--- config.mk ---
export PLATFORM = ihp-sg13g2
export DESIGN_NAME = sw_arb
export DESIGN_NICKNAME = d
export VERILOG_FILES = /design/src/rtl/sw_arb.sv
export SDC_FILE = /design/constraint.sdc
export NUM_CORES = 1
export LEC_CHECK = 0
export BUFFER_PORTS_ARGS = -buffer_cell sg13g2_buf_2
export CAP_MARGIN = 20
export CORE_MARGIN = 20
export CORE_UTILIZATION = 65
export DETAILED_ROUTE_END_ITERATION = 16
export PLACE_DENSITY = 0.89
export SKIP_CTS_REPAIR_TIMING = 1
export SLEW_MARGIN = 40
export SYNTH_ARGS = -nofsm -noshare
export SYNTH_HDL_FRONTEND = slang
export SYNTH_SLANG_ARGS = --single-unit
--- constraint.sdc ---
create_clock -name rc_clk -period 6.15 [get_ports rc_clk]
set_input_delay 0.3075 -clock rc_clk [delete_from_list [all_inputs] [get_ports rc_clk]]
set_output_delay 0.3075 -clock rc_clk [all_outputs]
set_load 0.005 [all_outputs]
--- src/rtl/sw_arb.sv ---
// Purpose : 5x5 router switch allocator; per-output round-robin arbitration plus output flit register.
// Latency : 1 cycle, request (comb in_ready pop) to registered valid_out/data_out/grant_src.
// Backpr. : an output holds its flit while valid_out=1 and out_ready=0; losing or blocked inputs see in_ready=0 and must hold.
//
// Ports
//   rc_clk, rst_n        clock, async active-low reset
//   dir_in   [4*NPORT]   one-hot route direction per input (0000 = local, 1111 = idle)
//   valid_in [NPORT]     flit valid per input
//   data_in  [DW*NPORT]  flit per input
//   out_ready[NPORT]     downstream ready per output
//   in_ready [NPORT]     combinational pop to the winning inputs
//   data_out/valid_out   registered flit per output
//   grant_src[3*NPORT]   registered index of the input that supplied each output flit
//   err_dir              sticky flag for an illegal direction code on a valid input
module sw_arb #(
    parameter int DATASIZE = 40,
    parameter int NPORT    = 5
) (
    input  logic                      rc_clk,
    input  logic                      rst_n,
    input  logic [4*NPORT-1:0]        dir_in,
    input  logic [NPORT-1:0]          valid_in,
    input  logic [DATASIZE*NPORT-1:0] data_in,
    input  logic [NPORT-1:0]          out_ready,
    output logic [NPORT-1:0]          in_ready,
    output logic [DATASIZE*NPORT-1:0] data_out,
    output logic [NPORT-1:0]          valid_out,
    output logic [3*NPORT-1:0]        grant_src,
    output logic                      err_dir
);

    // ------------------------------------------------------------------
    // State
    // ------------------------------------------------------------------
    logic [DATASIZE*NPORT-1:0] data_out_q,  data_out_d;
    logic [NPORT-1:0]          valid_out_q, valid_out_d;
    logic [3*NPORT-1:0]        grant_src_q, grant_src_d;
    logic [2:0]                ptr_q [NPORT];
    logic [2:0]                ptr_d [NPORT];
    logic                      err_dir_q,   err_dir_d;

    // ------------------------------------------------------------------
    // Combinational intermediates
    // ------------------------------------------------------------------
    logic [NPORT-1:0] dec_vld;          // input carries a legal request
    logic [2:0]       dec_out [NPORT];  // requested output index
    logic [NPORT-1:0] dec_ill;          // illegal code on a valid input
    logic [NPORT-1:0] req     [NPORT];  // req[o][i]
    logic [NPORT-1:0] gnt     [NPORT];  // one-hot winner per output
    logic [NPORT-1:0] gnt_vld;
    logic [2:0]       gnt_idx [NPORT];
    logic [NPORT-1:0] out_free;
    logic [NPORT-1:0] in_ready_c;

    // Rotating search index: (base + off) mod NPORT, base/off both < NPORT.
    function automatic logic [2:0] rr_idx(input logic [2:0] base, input logic [2:0] off);
        logic [3:0] s;
        s = {1'b0, base} + {1'b0, off};
        if (s >= 4'(NPORT)) begin
            s = s - 4'(NPORT);
        end
        return s[2:0];
    endfunction

    // ------------------------------------------------------------------
    // Direction decode. 1111 is the idle code and is neither a request
    // nor an error; every other non-one-hot code is flagged.
    // ------------------------------------------------------------------
    always_comb begin
        for (int i = 0; i < NPORT; i++) begin
            dec_vld[i] = 1'b0;
            dec_out[i] = 3'd0;
            dec_ill[i] = 1'b0;
            unique case (dir_in[4*i +: 4])
                4'b0001: begin dec_vld[i] = valid_in[i]; dec_out[i] = 3'd0; end
                4'b0010: begin dec_vld[i] = valid_in[i]; dec_out[i] = 3'd1; end
                4'b0100: begin dec_vld[i] = valid_in[i]; dec_out[i] = 3'd2; end
                4'b1000: begin dec_vld[i] = valid_in[i]; dec_out[i] = 3'd3; end
                4'b0000: begin dec_vld[i] = valid_in[i]; dec_out[i] = 3'd4; end
                4'b1111: begin dec_vld[i] = 1'b0; end
                default: begin dec_ill[i] = valid_in[i]; end
            endcase
        end
    end

    always_comb begin
        for (int o = 0; o < NPORT; o++) begin
            for (int i = 0; i < NPORT; i++) begin
                req[o][i] = dec_vld[i] && (dec_out[i] == 3'(o));
            end
        end
    end

    // ------------------------------------------------------------------
    // Per-output round-robin arbitration. Search starts at ptr and the
    // first requester found wins; a busy output grants nobody.
    // ------------------------------------------------------------------
    always_comb begin
        for (int o = 0; o < NPORT; o++) begin
            gnt[o]      = '0;
            gnt_vld[o]  = 1'b0;
            gnt_idx[o]  = 3'd0;
            out_free[o] = !valid_out_q[o] || out_ready[o];
            if (out_free[o]) begin
                for (int k = 0; k < NPORT; k++) begin
                    if (!gnt_vld[o] && req[o][rr_idx(ptr_q[o], 3'(k))]) begin
                        gnt_vld[o]                      = 1'b1;
                        gnt_idx[o]                      = rr_idx(ptr_q[o], 3'(k));
                        gnt[o][rr_idx(ptr_q[o], 3'(k))] = 1'b1;
                    end
                end
            end
        end
    end

    // Each input requests one output at most, so OR-ing the grant
    // vectors can never pop an input twice.
    always_comb begin
        in_ready_c = '0;
        for (int o = 0; o < NPORT; o++) begin
            in_ready_c = in_ready_c | gnt[o];
        end
    end

    // No pop may escape while the flops are held in reset.
    assign in_ready = rst_n ? in_ready_c : '0;

    // ------------------------------------------------------------------
    // Next-state: load winner, drain to idle, or hold when blocked.
    // A consume and a new grant in the same cycle simply overwrite.
    // ------------------------------------------------------------------
    always_comb begin
        data_out_d  = data_out_q;
        valid_out_d = valid_out_q;
        grant_src_d = grant_src_q;
        for (int o = 0; o < NPORT; o++) begin
            ptr_d[o] = ptr_q[o];
        end
        for (int o = 0; o < NPORT; o++) begin
            if (out_free[o]) begin
                if (gnt_vld[o]) begin
                    valid_out_d[o]         = 1'b1;
                    grant_src_d[3*o +: 3]  = gnt_idx[o];
                    ptr_d[o]               = rr_idx(gnt_idx[o], 3'd1);
                    for (int i = 0; i < NPORT; i++) begin
                        if (gnt[o][i]) begin
                            data_out_d[DATASIZE*o +: DATASIZE] = data_in[DATASIZE*i +: DATASIZE];
                        end
                    end
                end else begin
                    valid_out_d[o] = 1'b0;
                end
            end
        end
        err_dir_d = err_dir_q || (|dec_ill);
    end

    always_ff @(posedge rc_clk or negedge rst_n) begin
        if (!rst_n) begin
            data_out_q  <= '0;
            valid_out_q <= '0;
            grant_src_q <= '0;
            err_dir_q   <= 1'b0;
            for (int o = 0; o < NPORT; o++) begin
                ptr_q[o] <= 3'd0;
            end
        end else begin
            data_out_q  <= data_out_d;
            valid_out_q <= valid_out_d;
            grant_src_q <= grant_src_d;
            err_dir_q   <= err_dir_d;
            for (int o = 0; o < NPORT; o++) begin
                ptr_q[o] <= ptr_d[o];
            end
        end
    end

    assign data_out  = data_out_q;
    assign valid_out = valid_out_q;
    assign grant_src = grant_src_q;
    assign err_dir   = err_dir_q;

endmodule

==> results of run 1 <==
-- metal layers --
metal / part of all wire [%] / track usage (%) / up-vias
Metal1: - / - / 14297
Metal3: 45 / 32.6 / 3327
Metal2: 38 / 45.2 / 14927
Metal4: 16 / 4.27 / 199
Metal5: 1.2 / 0.268 / -
-- cells in the mapped netlist --
cell type  instances
a21o_1            75
a21oi_1          242
a21oi_2            3
a221oi_1         191
a22oi_1          212
and2_1            83
and3_1            23
and3_2             1
and4_1            47
buf_1            368
buf_16             2
buf_2            170
buf_4             95
buf_8              8
dfrbpq_1         236
inv_1            146
inv_2              4
mux2_1           185
mux4_1            22
nand2_1          319
nand2b_1          87
nand3_1          136
nand3b_1          46
nand4_1          115
nor2_1           250
nor2_2             8
nor2b_1           94
nor2b_2            1
nor3_1            65
nor3_2             3
nor4_1           148
nor4_2             4
o21ai_1          252
or2_1             26
or3_1             76
or4_1              6
xnor2_1            1
-- layout make-up --
| type | count | area [um^2] |
|---|---|---|
| clock inverters | 1 | 10.9 |
| multi-input cells | 2721 | 29100 |
| repair buffers | 944 | 7720 |
| inverters | 150 | 824 |
| clock buffers | 41 | 1660 |
| flip-flops and latches | 236 | 11600 |
| fillers | 3489 | 20400 |
-- flip-flops by register name, summed over array words and instances, names as in the netlist --
register,count
ptr_q,15
data_out,200
grant_src,15
err_dir,1
valid_out,5
-- cells by family after synthesis --
| kind of cell | synth area share (%) |
|---|---|
| simple gates | 30.2 |
| mux | 8.86 |
| buf+inv | 14.1 |
| compound gates | 22.3 |
| flops | 24.4 |
| xor+xnor | 0.0307 |
-- metrics by stage --
step,total power [mW],util [%],cells,hold slack (ps)
floorplan,7.37,-,3750,274
finish,10.9,71.4,4093,212
CTS,10.7,71.4,4093,183
global placement,9.14,69.0,4051,278
global route,11.4,71.4,4093,174
detailed placement,9.26,69.0,4051,279
-- placed cells by master (no fill, tap or decap), types with 65 or more instances in the layout --
| cell type | n |
|---|---|
| a221oi_1 | 191 |
| nor4_1 | 148 |
| o21ai_1 | 252 |
| buf_2 | 461 |
| buf_1 | 481 |
| or3_1 | 76 |
| mux2_1 | 185 |
| a21o_1 | 75 |
| and2_1 | 83 |
| nand2_1 | 319 |
| nand4_1 | 115 |
| a22oi_1 | 212 |
| inv_1 | 146 |
| dfrbpq_1 | 236 |
| nor3_1 | 65 |
| a21oi_1 | 242 |
| nor2b_1 | 94 |
| nor2_1 | 250 |
| nand3_1 | 136 |
| nand2b_1 | 87 |
-- critical path, stage by stage, from the launching register on --
cell and delay, ps:
dfrbpq_1 290, inv_1 160, buf_1 200, nor4_2 260
or2_1 170, mux4_1 240, buf_1 190, mux2_1 140
a21oi_1 80, a221oi_1 810, nor3_1 250, a21oi_1 230
buf_2 130
-- power breakdown --
group          switching [mW]  internal (mW)  total [mW]
Clock                   0.508          0.864        1.37
Sequential              0.360           3.19        3.55
Combinational            3.70           2.30        5.99
Total                    4.57           6.35        10.9
-- final timing paths --
| kind | start | to | slack (ps) |
|---|---|---|---|
| min in group asynchronous | rst_n | data_out[153]$_DFFE_PN0P_ | 310 |
| min reg2reg | grant_src[9]$_DFFE_PN0P_ | grant_src[9]$_DFFE_PN0P_ | 280 |
| max | ptr_q[5]$_DFFE_PN0P_ | in_ready[1] | 2380 |
| min | data_in[81] | data_out[41]$_DFFE_PN0P_ | 210 |
| max reg2reg | ptr_q[11]$_DFFE_PN0P_ | data_out[47]$_DFFE_PN0P_ | 2390 |
| max in group asynchronous | rst_n | grant_src[4]$_DFFE_PN0P_ | 4270 |
==> results.md, run 1 <==
- Outcome: complete, no violations
- # IOs: 458
- Drt total wl: 156000 um
- Synthesized Nets: 3982
- Synth top area cells: dfrbpq_1, mux2_1, a221oi_1, buf_1, nand2_1
- Final Cycle Share: a little over 60%
- Largest net degree at the start of global routing: 9
- Slew margin rel.: approximately three fifths
- Die Y-Extent: 310 um
- Worst-Margin Slew: 1010 ps
- First-pass GRT wire length: roughly 230000 um
- Placed Area: 49200 um^2
- Syn Area/Cell: 12.6 um^2
- Number of library cell types mapped by synthesis: 37
- Critical path startpoint category: flop
- Avg WL per Cell: 38.1 um
- RSZ-0062 raised after global routing: false
- Clock root cell: buf_8
- Gate Count Post-Synth: 3750
- Cell Area, Synth: roughly 47000 um^2
- Crit path time final: 3770 ps
- Max-slew violations: 0
- #FFs+latches synth: 236
- Place WS: 2310 ps
- Die ar.: a little under 100000 um^2
- Worst EP required: between 5000 and 6000 ps
- Max Fclk: 0.265 GHz
- # DRC: 0
- Fin Clk Skew: approximately 11 ps
- Arr. time, crit path: 3470 ps
- GRT Util Overall: 20.2%
- Vias in the first global route: 29321
- Sequential area share after synthesis: ~24%
- Antenna Cells: 0
- DR WL Metal4: 24500 um
- Global placement routability congestion: ~0.63
- CTS sink cnt: approximately 240
- Max cap viols: 0
- Clk Latency, worst-skew pair: 310 ps
- Yosys warning total: 1
- Leakage power: approximately 1600 nW
- Reg2Reg Depth: 15
- Maximum VDD drop: between 4 and 5 mV
- Register clock-pin slew on the reported worst setup and hold paths: 30 ps
- Vias after detailed routing: 32750
- CTS max path bufs: 3
- Hold Crit Depth: 3
- TritonCTS clock tree: built
- Leading area contributor after synthesis: dfrbpq_1
- First DRT Iteration DRCs: about 4000
- Initial Utilization: 66.4%
- Worst Hold Class: in2reg
- HPWL Detailed: 126000 um
- Metal3 wire len: 69900 um
- Core area: 71300 um^2
- Final setup fails: 0
- Htree depth: 3
- Via-to-Cell Ratio: between 8 and 9
- Largest fanout on the critical path: 8
- WL Metal2: about 60000 um
- Final Instance Area: roughly 50000 um^2
- Initial antenna violation count: 0
- Area fraction of the dominant cell type after synthesis: 24.4%
- Grt total ovfl: 0
- Worst setup EP type: primary output
- Power density of the placed cells: around 210 nW/um^2
- Max-fanout violation count: 0
- Worst setup margin: 2380 ps
- Final Hold Viols: 0
- First-pass detailed-route iteration total: 5
- Antenna viol nets, final: 0
- CP Class: reg2out
- Share of cells above drive strength 1: 12.9%
- Net count reported at finish: 4324
- Layout area overhead: 7.44%
- Buffers on Ports: 457
- Number of buffers created by CTS: 39
- Setup TNS Final: 0 ps
- Chip Width: slightly above 300 um
- Tap Cells: 0
- Rows: 70
(Power assumes the default switching activity.)
==> run 2: changes to the inputs <==
--- a/config.mk
+++ b/config.mk
@@ -8,9 +8,9 @@
 export BUFFER_PORTS_ARGS = -buffer_cell sg13g2_buf_2
 export CAP_MARGIN = 20
 export CORE_MARGIN = 20
-export CORE_UTILIZATION = 65
+export CORE_UTILIZATION = 54
 export DETAILED_ROUTE_END_ITERATION = 16
-export PLACE_DENSITY = 0.89
+export PLACE_DENSITY = 0.79
 export SKIP_CTS_REPAIR_TIMING = 1
 export SLEW_MARGIN = 40
 export SYNTH_ARGS = -nofsm -noshare
==> constraint.sdc (replaced) <==
create_clock -name rc_clk -period 3.4 [get_ports rc_clk]
set_input_delay 0.17 -clock rc_clk [delete_from_list [all_inputs] [get_ports rc_clk]]
set_output_delay 0.17 -clock rc_clk [all_outputs]
set_load 0.005 [all_outputs]
==> run 2 against run 1 <==
Global-route usage down 1.8 points. Register-to-register slack worse by 2100 ps. Clock power up 99%. Critical path depth unchanged.
==> results.md, run 2 (synthesis gave the netlist of run 1 again) <==
- DR WL Metal4: 22700 um (-7.6%)
- Max-slew violations: 0 (unchanged)
- HPWL Detailed: 135000 um (+7.2%)
- Final Hold Viols: 0 (unchanged)
- Worst R2R Start: ptr_q[2]$_DFFE_PN0P_
- Largest fanout on the critical path: 8 (unchanged)
- Number of buffers created by CTS: 39 (unchanged)
- Crit path time final: between 3000 and 4000 ps
- CTS sink cnt: 236 (unchanged)
- Core area: 86100 um^2 (+21%)
- Footprint of the multi-input gates: 29100 um^2 (unchanged)
- Critical path's largest stage delay: 420 ps (-390 ps)
- Global placement routability congestion: 0.624 (-1.0%)
- Largest net degree at the start of global routing: 9 (unchanged)
- Grt total ovfl: 0 (unchanged)
- Register clock-pin slew on the reported worst setup and hold paths: 30 ps (about the same)
- Die Y-Extent: 336 um (+8.5%)
- Rows: 77 (+10%)
- Register area: 11600 um^2 (unchanged)
- Slew margin rel.: 73.1% (+13 points)
- CP Class: reg2out
- # IOs: 458 (unchanged)
- Finished Core Util: 60.3% (-11 points)
- Worst Hold Class: in2reg
- Vias after detailed routing: 32620 (-0.40%)
- Placed insts: 4135 (+2.1%)
- Final Cycle Share: roughly 95%
- Slowest cell on crit path: a221oi_1
- HP Start: data_in[98]
- Max-fanout violation count: 0 (unchanged)
- WL Metal2: 66800 um (+12%)
- Power density of the placed cells: 393 nW/um^2 (+83%)
- Final setup fails: 0 (unchanged)
- Net count reported at finish: 4408 (+1.9%)
- Max Used Layer: Metal5
- Commonest non-fill, non-tap cells in the layout: buf_2, buf_1, nand2_1, o21ai_1, nor2_1
- Buffers on Ports: 457 (unchanged)
- Antenna Cells: 0 (unchanged)
- Die ar.: 113000 um^2 (+18%)
- Arr. time, crit path: 3070 ps (-400 ps)
- Antenna viol nets, final: 0 (unchanged)
- Non-Filler Instances: 4177 (+2.1%)
- Filler instances: 4827 (+38%)
- R2R Path End: data_out[188]$_DFFE_PN0P_
- Worst-Margin Slew: 675 ps (-335 ps)
- First-pass detailed-route iteration total: 8 (+3)
- Via-to-Cell Ratio: 7.81 (-2.4%)
- RSZ-0062 raised after global routing: false
- Cell Chain, Critical Path: buf_2 -> nand2b_1 -> nand2b_1 -> o21ai_1 -> a221oi_1 -> nand2_1 -> mux2_1 -> a221oi_1 -> a21oi_1 -> nor4_1 -> a21oi_1 -> buf_2
- Worst setup EP type: primary output
- CTS max path bufs: 3 (unchanged)
- Outcome: complete, no violations
- Htree depth: 3 (unchanged)
- Max reg flops: 200 (unchanged)
- First DRT Iteration DRCs: 3624 (-10%)
- # DRC: 0 (unchanged)
- Avg WL per Cell: 39.8 um (+4.3%)
- Chip Width: 336 um (+8.5%)
- GRT Util Overall: 18.4% (-1.8 points)
- Initial antenna violation count: 0 (unchanged)
- Drt total wl: 166000 um (+6.4%)
- Max Fclk: 0.308 GHz
- Setup TNS Final: 0 ps (unchanged)
- Leakage power: 2400 nW (+53%)
- Cell family with most CP delay: compound AO/OA/AOI/OAI gates
- TritonCTS clock tree: built
- Clk Latency, worst-skew pair: 270 ps (-40 ps)
- Layout area overhead: 9.56%
- Fin Clk Skew: 7.97 ps (-2.69 ps)
- Critical path startpoint category: flop
- Tap Cells: 0 (unchanged)
- Vias in the first global route: 30007 (+2.3%)
- Share of cells above drive strength 1: 14.0% (+1.1 points)
- Clock root cell: buf_16
- Max cap viols: 0 (unchanged)
- Reg2Reg Depth: 13 (-2)
- First-pass GRT wire length: 238000 um (+4.5%)
- Worst reg-to-reg setup slack: 290 ps (-2100 ps)
- Maximum VDD drop: 9.71 mV (+110%)
- Buf/Inv on CP: 2 (-2)
- Metal3 wire len: 75000 um (+7.3%)
- Initial Utilization: 55.0% (-11 points)
- Worst EP required: 3230 ps (-2610 ps)
- Hold Crit Depth: 3 (unchanged)
- Hold EP: data_out[58]$_DFFE_PN0P_
[run 2: per-layer routing]
layer   up-vias  global-route usage, %
Metal1    14477                      -
Metal2    15076                   41.5
Metal3     2911                   29.8
Metal4      156                   3.30
Metal5        -                  0.294
[run 2: per-stage QoR]
stage / setup WS, ps / power, mW / instance area, um^2 / hold WS, ps
2_1_floorplan: 1220 / 13.3 / 47300 / 267
3_3_place_gp: 227 / 17.0 / 50000 / 277
3_5_place_dp: 271 / 17.2 / 50000 / 283
4_1_cts: 300 / 19.9 / 51900 / 54.0
5_1_grt: 52.2 / 21.2 / 51900 / 69.2
6_report: 157 / 20.4 / 51900 / 114
[run 2: worst max path at each step]
stage	from	slack, ps	cells past startpoint	to
3_3_place_gp	dir_in[3]	230	15	data_out[142]$_DFFE_PN0P_
3_5_place_dp	dir_in[3]	270	15	data_out[142]$_DFFE_PN0P_
2_1_floorplan	dir_in[14]	1220	17	data_out[13]$_DFFE_PN0P_
6_report	ptr_q[2]$_DFFE_PN0P_	160	12	in_ready[3]
5_1_grt	ptr_q[2]$_DFFE_PN0P_	50	12	in_ready[3]
4_1_cts	ptr_q[2]$_DFFE_PN0P_	300	14	in_ready[4]
[run 2: cell type report]
cell class                      instances  area share (%)
Clock inverter                          1          0.0210
Clock buffer                           41            3.59
Timing Repair Buffer                 1028            16.4
Inverter                              150            1.59
Sequential cell                       236            22.3
Multi-Input combinational cell       2721            56.1
[run 2: tightest hold or removal path, delay by kind of cell]
family / cells / cell delay (ps)
buffers and inverters: 1 / 70
and+or+nand+nor: 2 / 90
[run 2: report_power, final]
group,internal (mW),switching (mW)
sequential,5.77,0.672
clock,1.76,0.955
combinational,4.34,6.87
==> run 3: changes to the inputs <==
--- a/config.mk
+++ b/config.mk
@@ -11,6 +11,7 @@
 export CORE_UTILIZATION = 54
 export DETAILED_ROUTE_END_ITERATION = 16
 export PLACE_DENSITY = 0.79
+export SETUP_SLACK_MARGIN = 0.2
 export SKIP_CTS_REPAIR_TIMING = 1
 export SLEW_MARGIN = 40
 export SYNTH_ARGS = -nofsm -noshare
==> run 3 against run 2 <==
Total power is essentially flat. Hold slack lost 1.4 ps. Sequential power is essentially flat. Combinational power is essentially flat. Register-to-register slack gained 60 ps. Critical path type is now reg2reg. Critical endpoint is now data_out[139]$_DFFE_PN0P_. Largest cell class unchanged. Largest power group unchanged. Highest routed layer unchanged.
==> results.md, run 3 (synthesis gave the netlist of run 1 again) <==
- Clk Latency, worst-skew pair: 270 ps (about the same)
- Layout area overhead: 9.66% (about the same)
- Max Fclk: 0.328 GHz (+6.2%)
- Global placement routability congestion: 0.624 (unchanged)
- Leakage power: 2400 nW (-0.12%)
- GRT Util Overall: 18.4% (unchanged)
- GRT busiest layer: Metal2
- Antenna Cells: 0 (unchanged)
- Core area: 86100 um^2 (unchanged)
- Rows: 77 (unchanged)
- Final setup fails: 0 (unchanged)
- Filler instances: 4826 (-0.021%)
- HPWL Detailed: 135000 um (unchanged)
- Worst EP required: 3540 ps (+310 ps)
- Arr. time, crit path: 3200 ps (+130 ps)
- Power density of the placed cells: 392 nW/um^2 (about the same)
- Metal2 Resource Use GR: 41.5% (unchanged)
- Critical path startpoint category: flop
- # DRC: 0 (unchanged)
- First-pass detailed-route iteration total: 5 (-3)
- Max-fanout violation count: 0 (unchanged)
- Initial antenna violation count: 0 (unchanged)
- Max reg flops: 200 (unchanged)
- Final Hold Viols: 0 (unchanged)
- Number of buffers created by CTS: 39 (unchanged)
- Commonest non-fill, non-tap cells in the layout: buf_1, buf_2, nand2_1, o21ai_1, nor2_1
- Net count reported at finish: 4412 (+0.091%)
- Drt total wl: 166000 um (about the same)
- Metal3 usage: 29.8% (unchanged)
- Tap Cells: 0 (unchanged)
- Largest net degree at the start of global routing: 9 (unchanged)
- Maximum VDD drop: 9.78 mV (+0.72%)
- TritonCTS clock tree: built
- # IOs: 458 (unchanged)
- Fin Clk Skew: 8.73 ps (+0.758 ps)
- Outcome: complete, no violations
- Vias in the first global route: 30007 (unchanged)
- Die Y-Extent: 336 um (unchanged)
- First DRT Iteration DRCs: 3783 (+4.4%)
- CTS sink cnt: 236 (unchanged)
- Metal4 Track Usage GR: 3.30% (unchanged)
- Share of cells above drive strength 1: 14.1% (+0.11 points)
- Buffers on Ports: 457 (unchanged)
- Vias after detailed routing: 32634 (+0.043%)
- Worst Hold Class: in2reg
- Htree depth: 3 (unchanged)
- Slew margin rel.: 73.9% (+0.77 points)
- Max cap viols: 0 (unchanged)
- Setup TNS Final: 0 ps (unchanged)
- Die ar.: 113000 um^2 (unchanged)
- Antenna viol nets, final: 0 (unchanged)
- Chip Width: 336 um (unchanged)
- Crit path time final: 3050 ps (-190 ps)
- Final Instance Area: 51900 um^2 (about the same)
- Worst-Margin Slew: 656 ps (-19.2 ps)
- Clock root cell: buf_16
- First-pass GRT wire length: 238000 um (unchanged)
- RSZ-0062 raised after global routing: false
- Commonest non-fill, non-tap cell in the layout: buf_1
- Register clock-pin slew on the reported worst setup and hold paths: 30 ps (about the same)
- Finished Core Util: 60.3% (about the same)
- Final Cycle Share: 89.8% (-5.6 points)
- Worst setup EP type: flop
- Worst Hold Margin: 112 ps (-1.36 ps)
- Placed Area: 50000 um^2 (unchanged)
- Max-slew violations: 0 (unchanged)
- CP Class: reg2reg
- Grt total ovfl: 0 (unchanged)
- CTS max path bufs: 3 (unchanged)
- Avg WL per Cell: 39.7 um (about the same)
- Via-to-Cell Ratio: 7.81 (about the same)
- Largest fanout on the critical path: 8 (unchanged)
- Initial Utilization: 55.0% (unchanged)
-- run 3: cell count changes in the layout (fill, tap and decap cells not counted), sizes merged --
cell	previous run	this run
buf	1069	1073
-- run 3: final timing paths --
check / startpoint / to / slack [ps] / depth (start not counted)
setup / recovery: ptr_q[5]$_DFFE_PN0P_ / data_out[139]$_DFFE_PN0P_ / 350 / 13
hold / removal: data_in[128] / data_out[168]$_DFFE_PN0P_ / 110 / 3
setup reg to reg: ptr_q[5]$_DFFE_PN0P_ / data_out[139]$_DFFE_PN0P_ / 350 / 13
hold reg to reg: grant_src[9]$_DFFE_PN0P_ / grant_src[9]$_DFFE_PN0P_ / 290 / 2
max in group asynchronous: rst_n / ptr_q[1]$_DFFE_PN0P_ / 2040 / 5
min in group asynchronous: rst_n / data_out[26]$_DFFE_PN0P_ / 260 / 1
-- run 3: per-stage QoR --
step | worst slack [ps] | total power, mW | std cells
6_report | 347 | 20.4 | 4181
5_1_grt | 209 | 21.2 | 4181
4_1_cts | 300 | 19.9 | 4177
3_5_place_dp | 271 | 17.2 | 4135
3_3_place_gp | 227 | 17.0 | 4135
2_1_floorplan | 1220 | 13.3 | 3750
-- run 3: metal layers --
| metal | vias to the layer above | wire [um] |
|---|---|---|
| Metal1 | 14498 | - |
| Metal2 | 15093 | 66700 |
| Metal3 | 2863 | 74800 |
| Metal4 | 180 | 22900 |
| Metal5 | - | 1850 |
-- run 3: area by class of cell --
| cell class | instances | area (um^2) | share of cell area, % |
|---|---|---|---|
| multi-input cells | 2721 | 29100 | 56.1 |
| flip-flops and latches | 236 | 11600 | 22.3 |
| repair buffers | 1032 | 8550 | 16.5 |
| clock buffers | 41 | 1860 | 3.58 |
| inverters | 150 | 824 | 1.59 |
| clock inverters | 1 | 10.9 | 0.0210 |
-- run 3: worst max-delay path, stage by stage, from the launching register on --
cell	delay (ps)
dfrbpq_1	190
buf_1	160
nor4_1	310
or2_1	150
mux4_1	260
buf_1	190
mux2_1	190
a21oi_1	160
nand2b_1	120
nand4_1	450
buf_1	230
buf_1	190
a221oi_1	220
o21ai_1	100
-- run 3: where the power goes --
group | internal (mW) | total (mW) | switching [mW]
Sequential | 5.77 | 6.44 | 0.676
Clock | 1.76 | 2.71 | 0.954
Combinational | 4.34 | 11.2 | 6.87
Total | 11.9 | 20.4 | 8.50
